--- src/rtl/mem_arbiter_if.sv ---
// mem_arbiter_if: bus bundle between the two caches, the unified memory and mem_arbiter.
// The slave modport is the arbiter's view; master is the view of the cache/memory side.
interface mem_arbiter_if #(
  parameter int unsigned ADDR_W = 16,
  parameter int unsigned DATA_W = 16
);
  // Cache requests
  logic              icache_MemRead;
  logic [ADDR_W-1:0] icache_mem_addr;
  logic              dcache_MemRead;
  logic              dcache_MemWrite;
  logic [ADDR_W-1:0] dcache_mem_addr;
  logic [DATA_W-1:0] dcache_mem_write_data;
  // Memory read return
  logic              mem_data_valid;
  logic [DATA_W-1:0] mem_data_out;
  // Arbiter responses to the caches
  logic              icache_grant;
  logic              dcache_grant;
  logic              dcache_write_ack;
  logic              icache_MemDataValid;
  logic              dcache_MemDataValid;
  logic [DATA_W-1:0] mem_read_data;
  // Arbiter request to the memory
  logic              mem_enable;
  logic              mem_wr;
  logic [ADDR_W-1:0] mem_addr;
  logic [DATA_W-1:0] mem_data_in;

  modport slave (
    input  icache_MemRead, icache_mem_addr, dcache_MemRead, dcache_MemWrite,
    input  dcache_mem_addr, dcache_mem_write_data, mem_data_valid, mem_data_out,
    output icache_grant, dcache_grant, dcache_write_ack, icache_MemDataValid,
    output dcache_MemDataValid, mem_read_data, mem_enable, mem_wr, mem_addr, mem_data_in
  );

  modport master (
    output icache_MemRead, icache_mem_addr, dcache_MemRead, dcache_MemWrite,
    output dcache_mem_addr, dcache_mem_write_data, mem_data_valid, mem_data_out,
    input  icache_grant, dcache_grant, dcache_write_ack, icache_MemDataValid,
    input  dcache_MemDataValid, mem_read_data, mem_enable, mem_wr, mem_addr, mem_data_in
  );
endinterface

--- src/rtl/mem_arbiter.sv ---
// mem_arbiter: shares one multi-cycle memory between the I-cache fill, D-cache fill and
// D-cache write-through paths. Fill bursts are granted whole to one cache; in-flight reads
// are counted so each returning beat is routed to the cache that issued it.
// Optional macro ARB_ROUND_ROBIN_EN: alternate fill priority using a last-served flop
// (D writes always keep absolute priority). Undefined: fixed D-over-I fill priority.
module mem_arbiter #(
  parameter int unsigned ADDR_W      = 16,
  parameter int unsigned DATA_W      = 16,
  parameter int unsigned MEM_LATENCY = 4,
  parameter int unsigned CNT_W       = 3
) (
  input  logic         clk,
  input  logic         rst,
  mem_arbiter_if.slave bus
);

  typedef enum logic [1:0] {StIdle, StIFill, StDFill, StDrain} state_e;
  typedef enum logic [1:0] {OwnNone, OwnI, OwnD} owner_e;

  localparam logic [CNT_W-1:0] MaxOutstanding = CNT_W'(MEM_LATENCY);

  state_e            r_state, w_state_next;
  owner_e            r_owner, w_owner_next;
  logic [CNT_W-1:0]  r_outstanding, w_outstanding_next;

  logic              w_owner_read;
  logic [ADDR_W-1:0] w_owner_addr;
  logic [DATA_W-1:0] w_wr_data;
  logic              w_fill;
  logic              w_beat;
  logic              w_room;
  logic              w_issue;
  logic              w_write;
  logic              w_pick_d;

  // Writes are gated by reset so nothing reaches memory while rst is low.
  assign w_write   = bus.dcache_MemWrite & rst;
  assign w_wr_data = bus.dcache_mem_write_data;
  assign w_fill    = (r_state == StIFill) || (r_state == StDFill);
  // A beat only counts while something is in flight; otherwise it is dropped.
  assign w_beat    = bus.mem_data_valid && (r_outstanding != '0);
  // A beat retiring this cycle frees a slot, so a full pipe can still stream.
  assign w_room    = (r_outstanding < MaxOutstanding) || w_beat;
  assign w_issue   = w_fill && w_owner_read && w_room;

`ifdef ARB_ROUND_ROBIN_EN
  owner_e r_last_served;

  // Remember which cache won the most recent fill so the other wins a tie.
  always_ff @(posedge clk or negedge rst) begin
    if (!rst) begin
      r_last_served <= OwnI;
    end else if ((r_state == StIdle) && (w_owner_next != OwnNone)) begin
      r_last_served <= w_owner_next;
    end
  end

  assign w_pick_d = bus.dcache_MemRead && (!bus.icache_MemRead || (r_last_served == OwnI));
`else
  assign w_pick_d = bus.dcache_MemRead;
`endif

  // Select the current owner's read request and address.
  always_comb begin
    w_owner_read = 1'b0;
    w_owner_addr = '0;
    case (r_owner)
      OwnI: begin
        w_owner_read = bus.icache_MemRead;
        w_owner_addr = bus.icache_mem_addr;
      end
      OwnD: begin
        w_owner_read = bus.dcache_MemRead;
        w_owner_addr = bus.dcache_mem_addr;
      end
      default: ;
    endcase
  end

  // Outstanding-read count: +1 per issue, -1 per counted beat.
  always_comb begin
    w_outstanding_next = r_outstanding;
    if (w_issue && !w_beat) begin
      w_outstanding_next = r_outstanding + CNT_W'(1);
    end else if (!w_issue && w_beat) begin
      w_outstanding_next = r_outstanding - CNT_W'(1);
    end
  end

  // Next-state, owner and memory-side outputs.
  always_comb begin
    w_state_next         = r_state;
    w_owner_next         = r_owner;
    bus.mem_enable       = 1'b0;
    bus.mem_wr           = 1'b0;
    bus.mem_addr         = '0;
    bus.mem_data_in      = '0;
    bus.dcache_write_ack = 1'b0;
    case (r_state)
      StIdle: begin
        if (w_write) begin
          bus.mem_enable       = 1'b1;
          bus.mem_wr           = 1'b1;
          bus.mem_addr         = bus.dcache_mem_addr;
          bus.mem_data_in      = w_wr_data;
          bus.dcache_write_ack = 1'b1;
        end else if (w_pick_d) begin
          w_state_next = StDFill;
          w_owner_next = OwnD;
        end else if (bus.icache_MemRead) begin
          w_state_next = StIFill;
          w_owner_next = OwnI;
        end
      end
      StIFill, StDFill: begin
        bus.mem_enable = w_issue;
        bus.mem_addr   = w_owner_addr;
        if (!w_owner_read) begin
          if (w_outstanding_next == '0) begin
            w_state_next = StIdle;
            w_owner_next = OwnNone;
          end else begin
            w_state_next = StDrain;
          end
        end
      end
      StDrain: begin
        if (w_outstanding_next == '0) begin
          w_state_next = StIdle;
          w_owner_next = OwnNone;
        end
      end
      default: begin
        w_state_next = StIdle;
        w_owner_next = OwnNone;
      end
    endcase
  end

  // State, owner and counter registers.
  always_ff @(posedge clk or negedge rst) begin
    if (!rst) begin
      r_state       <= StIdle;
      r_owner       <= OwnNone;
      r_outstanding <= '0;
    end else begin
      r_state       <= w_state_next;
      r_owner       <= w_owner_next;
      r_outstanding <= w_outstanding_next;
    end
  end

  // Grants follow the registered owner, which is set for the whole fill and drain.
  assign bus.icache_grant        = (r_owner == OwnI);
  assign bus.dcache_grant        = (r_owner == OwnD);
  assign bus.icache_MemDataValid = w_beat && (r_owner == OwnI);
  assign bus.dcache_MemDataValid = w_beat && (r_owner == OwnD);
  assign bus.mem_read_data       = bus.mem_data_out;

endmodule

--- src/flat_wrapper.sv ---
// flat-port wrapper written by rule: the top's interface ports become plain ports
module mem_arbiter_flat 
#(
  parameter int unsigned ADDR_W      = 16,
  parameter int unsigned DATA_W      = 16,
  parameter int unsigned MEM_LATENCY = 4,
  parameter int unsigned CNT_W       = 3
)
  (clk, rst, bus_icache_MemRead, bus_icache_mem_addr, bus_dcache_MemRead, bus_dcache_MemWrite, bus_dcache_mem_addr, bus_dcache_mem_write_data, bus_mem_data_valid, bus_mem_data_out, bus_icache_grant, bus_dcache_grant, bus_dcache_write_ack, bus_icache_MemDataValid, bus_dcache_MemDataValid, bus_mem_read_data, bus_mem_enable, bus_mem_wr, bus_mem_addr, bus_mem_data_in);
  mem_arbiter_if #(.ADDR_W(ADDR_W), .DATA_W(DATA_W)) bus_i ();
  input  logic clk;
  input  logic rst;
  input wire logic [$bits(bus_i.icache_MemRead)-1:0] bus_icache_MemRead;
  input wire logic [$bits(bus_i.icache_mem_addr)-1:0] bus_icache_mem_addr;
  input wire logic [$bits(bus_i.dcache_MemRead)-1:0] bus_dcache_MemRead;
  input wire logic [$bits(bus_i.dcache_MemWrite)-1:0] bus_dcache_MemWrite;
  input wire logic [$bits(bus_i.dcache_mem_addr)-1:0] bus_dcache_mem_addr;
  input wire logic [$bits(bus_i.dcache_mem_write_data)-1:0] bus_dcache_mem_write_data;
  input wire logic [$bits(bus_i.mem_data_valid)-1:0] bus_mem_data_valid;
  input wire logic [$bits(bus_i.mem_data_out)-1:0] bus_mem_data_out;
  output wire logic [$bits(bus_i.icache_grant)-1:0] bus_icache_grant;
  output wire logic [$bits(bus_i.dcache_grant)-1:0] bus_dcache_grant;
  output wire logic [$bits(bus_i.dcache_write_ack)-1:0] bus_dcache_write_ack;
  output wire logic [$bits(bus_i.icache_MemDataValid)-1:0] bus_icache_MemDataValid;
  output wire logic [$bits(bus_i.dcache_MemDataValid)-1:0] bus_dcache_MemDataValid;
  output wire logic [$bits(bus_i.mem_read_data)-1:0] bus_mem_read_data;
  output wire logic [$bits(bus_i.mem_enable)-1:0] bus_mem_enable;
  output wire logic [$bits(bus_i.mem_wr)-1:0] bus_mem_wr;
  output wire logic [$bits(bus_i.mem_addr)-1:0] bus_mem_addr;
  output wire logic [$bits(bus_i.mem_data_in)-1:0] bus_mem_data_in;
  assign bus_i.icache_MemRead = bus_icache_MemRead;
  assign bus_i.icache_mem_addr = bus_icache_mem_addr;
  assign bus_i.dcache_MemRead = bus_dcache_MemRead;
  assign bus_i.dcache_MemWrite = bus_dcache_MemWrite;
  assign bus_i.dcache_mem_addr = bus_dcache_mem_addr;
  assign bus_i.dcache_mem_write_data = bus_dcache_mem_write_data;
  assign bus_i.mem_data_valid = bus_mem_data_valid;
  assign bus_i.mem_data_out = bus_mem_data_out;
  assign bus_icache_grant = bus_i.icache_grant;
  assign bus_dcache_grant = bus_i.dcache_grant;
  assign bus_dcache_write_ack = bus_i.dcache_write_ack;
  assign bus_icache_MemDataValid = bus_i.icache_MemDataValid;
  assign bus_dcache_MemDataValid = bus_i.dcache_MemDataValid;
  assign bus_mem_read_data = bus_i.mem_read_data;
  assign bus_mem_enable = bus_i.mem_enable;
  assign bus_mem_wr = bus_i.mem_wr;
  assign bus_mem_addr = bus_i.mem_addr;
  assign bus_mem_data_in = bus_i.mem_data_in;
  mem_arbiter #(.ADDR_W(ADDR_W), .DATA_W(DATA_W), .MEM_LATENCY(MEM_LATENCY), .CNT_W(CNT_W)) u_core (.clk(clk), .rst(rst), .bus(bus_i));
endmodule
--- config.mk ---
export PLATFORM = asap7
export DESIGN_NAME = mem_arbiter_flat
export DESIGN_NICKNAME = d
export VERILOG_FILES = /design/src/rtl/mem_arbiter_if.sv /design/src/rtl/mem_arbiter.sv /design/src/flat_wrapper.sv
export SDC_FILE = /design/constraint.sdc
export NUM_CORES = 1
export LEC_CHECK = 0
export ABC_AREA = 1
export BUFFER_PORTS_ARGS = -buffer_cell BUFx2_ASAP7_75t_R
export CAP_MARGIN = 20
export CORE_AREA = 1 1 7 7.2
export CORNER = TC
export DETAILED_ROUTE_END_ITERATION = 16
export DIE_AREA = 0 0 8 8.2
export GPL_ROUTABILITY_DRIVEN = 0
export PLACE_DENSITY = 0.85
export SYNTH_ARGS = -nofsm -noshare
export SYNTH_HDL_FRONTEND = slang
export SYNTH_SLANG_ARGS = --single-unit
--- constraint.sdc ---
# times in ps, capacitances in fF
create_clock -name clk -period 815 [get_ports clk]
set_clock_uncertainty 15 [all_clocks]
set_input_delay 81.5 -clock clk [delete_from_list [all_inputs] [get_ports clk]]
set_output_delay 81.5 -clock clk [all_outputs]
set_load 2 [all_outputs]
==> results of run 1 <==
[cells in the mapped netlist]
library cell,number,area share (%)
AOI21x1,5,4.6
TIEHIx1,1,0.34
AO21x1,5,3.4
AND3x1,2,1.4
OR3x1,3,2.1
OAI21x1,4,3.7
NOR2x1,5,3.4
NAND3x1,4,5.0
NAND2x1,5,3.4
INVx2,1,0.46
XNOR2x1,1,1.4
OA21x2,2,1.6
AOI22x1,1,1.1
DFFASRHQNx1,7,21
INVx1,13,4.5
AND2x2,21,14
XOR2x2,1,1.3
AO32x1,16,15
BUFx2,22,13
[power by group through the flow]
stage / logic [mW] / clock network (mW) / registers, mW
floorplan: 0.0541 / 0 / 0.0216
global placement: 0.0692 / 0 / 0.0221
detailed placement: 0.0695 / 0 / 0.0222
CTS: 0.0697 / 0.00863 / 0.0220
global route: 0.0729 / 0.00924 / 0.0224
finish: 0.0693 / 0.00844 / 0.0220
[critical path, delay by kind of cell, from the launching register on]
family | cells | cell delay, ps
AO/OA/AOI/OAI | 2 | 101
buffers and inverters | 1 | 23
flip-flops | 1 | 72
AND/OR/NAND/NOR | 2 | 107
[path summary, 6_finish.rpt]
| check | endpoint | start | slack (ps) |
|---|---|---|---|
| max | bus_mem_addr[1] | u_core.r_state[1] | 375 |
| min | u_core.r_outstanding[2] | rst | 24 |
| max reg2reg | u_core.r_owner[0] | u_core.r_owner[1] | 486 |
| min reg2reg | u_core.r_outstanding[2] | u_core.r_outstanding[2] | 53 |
| max in group asynchronous | u_core.r_state[0] | rst | 747 |
| min in group clk | u_core.r_outstanding[2] | u_core.r_outstanding[2] | 53 |
[stage by stage]
step	hold slack (ps)	worst slack, ps	power (mW)	instance area (µm²)	cells
after floorplan	45.3	493	0.0757	13.0	125
after global placement	53.2	409	0.0913	19.4	239
after detailed placement	54.5	405	0.0918	19.4	239
after CTS	23.8	372	0.100	19.7	243
after global routing	21.8	358	0.105	19.7	243
final	24.3	375	0.0997	19.7	243
[cell type report]
type | count | area share [%]
multi-input combinational | 75 | 39.7
timing repair buffer | 92 | 34.0
clock buffer | 4 | 1.48
tie | 7 | 1.55
inverter | 14 | 3.18
sequential | 7 | 13.5
tap | 44 | 6.51
[per-layer routing]
metal | vias to the layer above | share of wire (%) | track usage (%)
M1 | 545 | - | -
M2 | 684 | 34 | 16.2
M3 | 131 | 39 | 11.2
M4 | 77 | 14 | 2.83
M5 | 6 | 12 | 6.21
M6 | 4 | 0.51 | 0.486
M7 | - | 0 | 0
[cells by family (layout without fill, tap and decap cells)]
family / after synthesis / after routing
buf+inv: 36 / 110
compound gates: 33 / 33
xor+xnor: 2 / 2
flops: 7 / 7
simple gates: 40 / 40
other cells: 1 / 7
[state kept, by name (all words and copies together) (netlist names)]
signal,flops
u_core.r_outstanding,3
u_core.r_owner,2
u_core.r_state,2
==> flow_summary_export.csv, run 1 <==
group,metric,value,unit
run_status,status,"finished, final reports clean",
floorplanning,start_util,36.2,%
detailed_routing,dr_wl_m3,153,µm
clock_tree,clockBufferDepth,2,
critical_path,critPathMaxFanout,21,
detailed_routing,drc_errors,0,
clock_tree,cts_max_level,1,
clock_tree,post-cts-setup-buffer-count,0,
critical_path,slowest_delay,75,ps
final_layout,multiInputGateArea,7.83,µm²
pwr,irDropWorstVdd,1.58,mV
synthesis,synth_compound_area_share,29.0,%
pwr,pwr-share-comb,69.5,%
critical_path,path_cells,"AND2x2, AND3x1, AO21x1, AO32x1, BUFx2",
clock_tree,clock_latency,37,ps
synthesis,ys_seq_area_share,20.8,%
critical_path,worstSetupStartpointType,"register",
sta,slew_violations,0,
global_route,grt_max_degree,22,
final_layout,fill_cells,209,
pwr,switchingPower,0.0486,mW
synthesis,synthXorXnorAreaFrac,2.63,%
critical_path,end_kind,"primary output",
pwr,power_frac_seq,22.0,%
floorplanning,die-area,65.6,µm²
critical_path,path_class,"register to primary output",
clock_tree,cts_made_buffers,3,
pwr,clockPowerShare,8.5,%
clock_tree,postCtsHoldBufs,0,
floorplanning,die_h,8.20,µm
detailed_routing,routedWlPerCell,1.61,µm
placement,dpl.hpwl,349,µm
final_layout,mostFrequentLayoutCells,"BUFx2 (96), AND2x2 (21), AO32x1 (16)",
pwr,p_sw_share,48.8,%
clock_tree,cts_tree,"done",
sta,max_freq,2.27,GHz
synthesis,ys_warn_count,1,
synthesis,syn_area,12.8,µm²
critical_path,arrival,343,ps
critical_path,r2r.worst_path.cells,10,
sta,rsz0062_at_grt,"no",
detailed_routing,antenna_left,0,
detailed_routing,wl_m4,53,µm
detailed_routing,vias,1447,
floorplanning,die_w,8,µm
run,drv_cap,0,
clock_tree,clk_pin_slew_worst_paths,14,ps
critical_path,cp.required,719,ps
global_route,grt_first_pass_wirelength,604,µm
sta,relSlewSlack,60.2,%
detailed_routing,wl_m2,135,µm
worst_hold_path,hold_path.class,"input pin to async pin",
synthesis,synth-simple-area-share,29.7,%
sta,max_slew.worst_pin.slew,128,ps
detailed_routing,wl,392,µm
sta,post-route-min-period,440,ps
synthesis,synth_adder_area_share,0,%
final_layout,seqCellArea,2.65,µm²
clock_tree,cts_sinks,7,
sta,finalHoldViolations,0,
floorplanning,row_count,22,
sta,setup_violations,0,
global_route,grt_pass1_vias,1306,
global_route,gr-total-overflow,0,
global_route,track_usage,7.31,%
sta,setup_tns,0,ps
synthesis,synth_area_per_cell,0.107,µm²
detailed_routing,via_per_inst,5.95,
pwr,leakage,18.5,nW
final_layout,layout-drive-gt1-share,60.8,%
pwr,power.density,5060,nW/µm²
pwr,p_int,0.0511,mW
synthesis,synth_cell_types,19,
sta,fin_crit_sh,53.9,%
placement,portBuffers,92,
floorplanning,core_area,35.3,µm²
synthesis,synth_cells,119,
synthesis,synth_seq_cells,7,
detailed_routing,initialDrtViolationCount,21,
synthesis,synth_comb_area_leader,"simple AND/OR/NAND/NOR gates",
final_layout,final_util,55.8,%
clock_tree,postCtsResizedCells,0,
critical_path,crit_path_top_delay_cell,"AND3x1",
detailed_routing,drtPass1Iterations,4,
final_layout,final_nets,270,
final_layout,n_antenna_cell,0,
final_layout,mostFrequentLayoutCell,"BUFx2",
clock_tree,clockRootBuffer,"BUFx2",
floorplanning,ios,125,
final_layout,syn_to_final_growth,54.4,%
No activity file was read; power rests on OpenSTA's default activity.
==> inputs of run 2 (changes only) <==
--- a/config.mk
+++ b/config.mk
@@ -8,12 +8,12 @@
 export ABC_AREA = 1
 export BUFFER_PORTS_ARGS = -buffer_cell BUFx2_ASAP7_75t_R
 export CAP_MARGIN = 20
-export CORE_AREA = 1 1 7 7.2
+export CORE_AREA = 1 1 7.6 7.8
 export CORNER = TC
 export DETAILED_ROUTE_END_ITERATION = 16
-export DIE_AREA = 0 0 8 8.2
+export DIE_AREA = 0 0 8.6 8.8
 export GPL_ROUTABILITY_DRIVEN = 0
-export PLACE_DENSITY = 0.85
+export PLACE_DENSITY = 0.75
 export SYNTH_ARGS = -nofsm -noshare
 export SYNTH_HDL_FRONTEND = slang
 export SYNTH_SLANG_ARGS = --single-unit
==> constraint.sdc (replaced) <==
# times in ps, capacitances in fF
create_clock -name clk -period 400 [get_ports clk]
set_clock_uncertainty 15 [all_clocks]
set_input_delay 40 -clock clk [delete_from_list [all_inputs] [get_ports clk]]
set_output_delay 40 -clock clk [all_outputs]
set_load 2 [all_outputs]
==> run 2 against run 1 <==
Clock power is 100% higher. Worst setup slack worse by 320 ps. Total power is 110% higher. Non-clock buffer count is 4 higher. Critical path depth stayed put. Via count is 1.2% lower. First-iteration DRC count is 120% higher. Register-to-register slack worse by 410 ps. Combinational power is 110% higher. Sequential share of layout area is 0.29 points lower. Critical path type unchanged. Largest cell class unchanged.
==> flow_summary_export.csv, run 2 (synthesis gave the netlist of run 1 again) <==
group,metric,value,unit
sta,relSlewSlack,69.6,%
critical_path,arrival,289,ps
detailed_routing,vias,1429,
clock_tree,clockBufferDepth,2,
floorplanning,start_util,30.1,%
detailed_routing,drc_errors,0,
final_layout,final_util,47.6,%
floorplanning,die_w,8.60,µm
final_layout,layout-drive-gt1-share,61.6,%
clock_tree,post-cts-setup-buffer-count,0,
pwr,power.density,10400,nW/µm²
sta,setup_violations,0,
worst_hold_path,hold_path.class,"input pin to async pin",
floorplanning,row_count,24,
final_layout,mostFrequentLayoutCells,"BUFx2 (98), AND2x2 (21), AO32x1 (16)",
critical_path,critPathMaxFanout,16,
detailed_routing,initialDrtViolationCount,46,
clock_tree,postCtsHoldBufs,2,
sta,slew_violations,0,
global_route,gr-total-overflow,0,
floorplanning,ios,125,
detailed_routing,drtPass1Iterations,4,
clock_tree,cts_tree,"done",
final_layout,fill_cells,252,
floorplanning,core_area,42.3,µm²
critical_path,path_class,"register to primary output",
floorplanning,die_h,8.80,µm
floorplanning,die-area,75.7,µm²
sta,max_freq,2.91,GHz
sta,max_slew.worst_pin.slew,97.1,ps
critical_path,r2r.worst_path.cells,10,
critical_path,crit_path_top_delay_cell,"DFFASRHQNx1",
final_layout,top_regs,"u_core.r_outstanding x3, u_core.r_owner x2, u_core.r_state x2",
run,drv_cap,0,
clock_tree,cts_sinks,7,
sta,post-route-min-period,344,ps
critical_path,end_kind,"primary output",
sta,setup_tns,0,ps
placement,dpl.hpwl,338,µm
sta,final.setup.worst_slack,56.5,ps
clock_tree,clockRootBuffer,"BUFx2",
pwr,leakage,18.9,nW
clock_tree,cts_made_buffers,3,
final_layout,final_nets,274,
detailed_routing,wl,392,µm
pwr,power_frac_seq,21.6,%
detailed_routing,via_per_inst,5.69,
critical_path,cp.required,345,ps
global_route,grt_pass1_vias,1309,
final_layout,max_flop_register,"u_core.r_outstanding",
final_layout,largest_reg_flops,3,
pwr,fin_total_pwr,0.208,mW
pwr,p_sw_share,48.5,%
sta,holdWs,16.1,ps
global_route,grt_max_degree,21,
clock_tree,clk_pin_slew_worst_paths,14,ps
pwr,irDropWorstVdd,2.09,mV
clock_tree,cts_max_level,1,
placement,pre_cts_slack,69.6,ps
pwr,switchingPower,0.101,mW
detailed_routing,antenna_left,0,
run_status,status,"finished, final reports clean",
clock_tree,clock_latency,36,ps
final_layout,mostFrequentLayoutCell,"BUFx2",
final_layout,n_antenna_cell,0,
critical_path,path_cells,"AND2x2, AND3x1, AO21x1, AO32x1, BUFx2",
global_route,track_usage,6.08,%
detailed_routing,routedWlPerCell,1.56,µm
placement,portBuffers,92,
sta,fin_crit_sh,85.9,%
final_layout,syn_to_final_growth,57.8,%
pwr,pwr-share-comb,70.2,%
clock_tree,postCtsResizedCells,0,
sta,finalHoldViolations,0,
critical_path,slowest_delay,73,ps
pwr,p_int,0.107,mW
critical_path,worstSetupStartpointType,"register",
global_route,grt_first_pass_wirelength,598,µm
pwr,clockPowerShare,8.2,%
sta,rsz0062_at_grt,"no",
## run 2: worst paths after layout
kind / startpoint / endpoint / slack (ps)
hold reg to reg: u_core.r_outstanding[2] / u_core.r_outstanding[2] / 53
setup / recovery: u_core.r_state[0] / bus_mem_addr[13] / 56
setup reg to reg: u_core.r_owner[1] / u_core.r_owner[0] / 74
min in group clk: bus_dcache_MemRead / u_core.r_state[1] / 19
max in group asynchronous: rst / u_core.r_outstanding[1] / 339
hold / removal: rst / u_core.r_state[1] / 16
## run 2: through the flow
step	cells	area, µm²
finish	251	20.1
global route	251	20.1
global placement	245	19.7
CTS	251	20.1
detailed placement	245	19.7
floorplan	125	13.0
## run 2: final cells by class
type | instances | area [µm²] | share of cell area (%)
well taps | 48 | 1.40 | 6.95
repair buffers | 96 | 7.03 | 34.9
inverters | 14 | 0.627 | 3.11
clock buffers | 4 | 0.292 | 1.45
tie cells | 7 | 0.306 | 1.52
multi-input cells | 75 | 7.83 | 38.9
flip-flops and latches | 7 | 2.65 | 13.2
## run 2: layer usage
layer,global-route usage (%),vias up,wire length [µm]
M4,2.79,65,58
M5,3.16,6,30
M1,-,553,-
M2,14.6,666,152
M7,0,-,0
M3,9.41,139,149
M6,0.259,0,0
## run 2: critical path: cells and delay by family (launching register included)
kind | cells | cell delay, ps
AND/OR/NAND/NOR | 2 | 55
AO/OA/AOI/OAI | 2 | 97
flip-flops | 1 | 73
buffers and inverters | 1 | 23
## run 2: power groups by stage
| stage | clock network (mW) | registers [mW] | logic, mW |
|---|---|---|---|
| 2_1_floorplan | 0 | 0.0439 | 0.110 |
| 3_3_place_gp | 0 | 0.0452 | 0.145 |
| 3_5_place_dp | 0 | 0.0456 | 0.146 |
| 4_1_cts | 0.0173 | 0.0450 | 0.147 |
| 5_1_grt | 0.0179 | 0.0460 | 0.152 |
| 6_report | 0.0172 | 0.0449 | 0.146 |
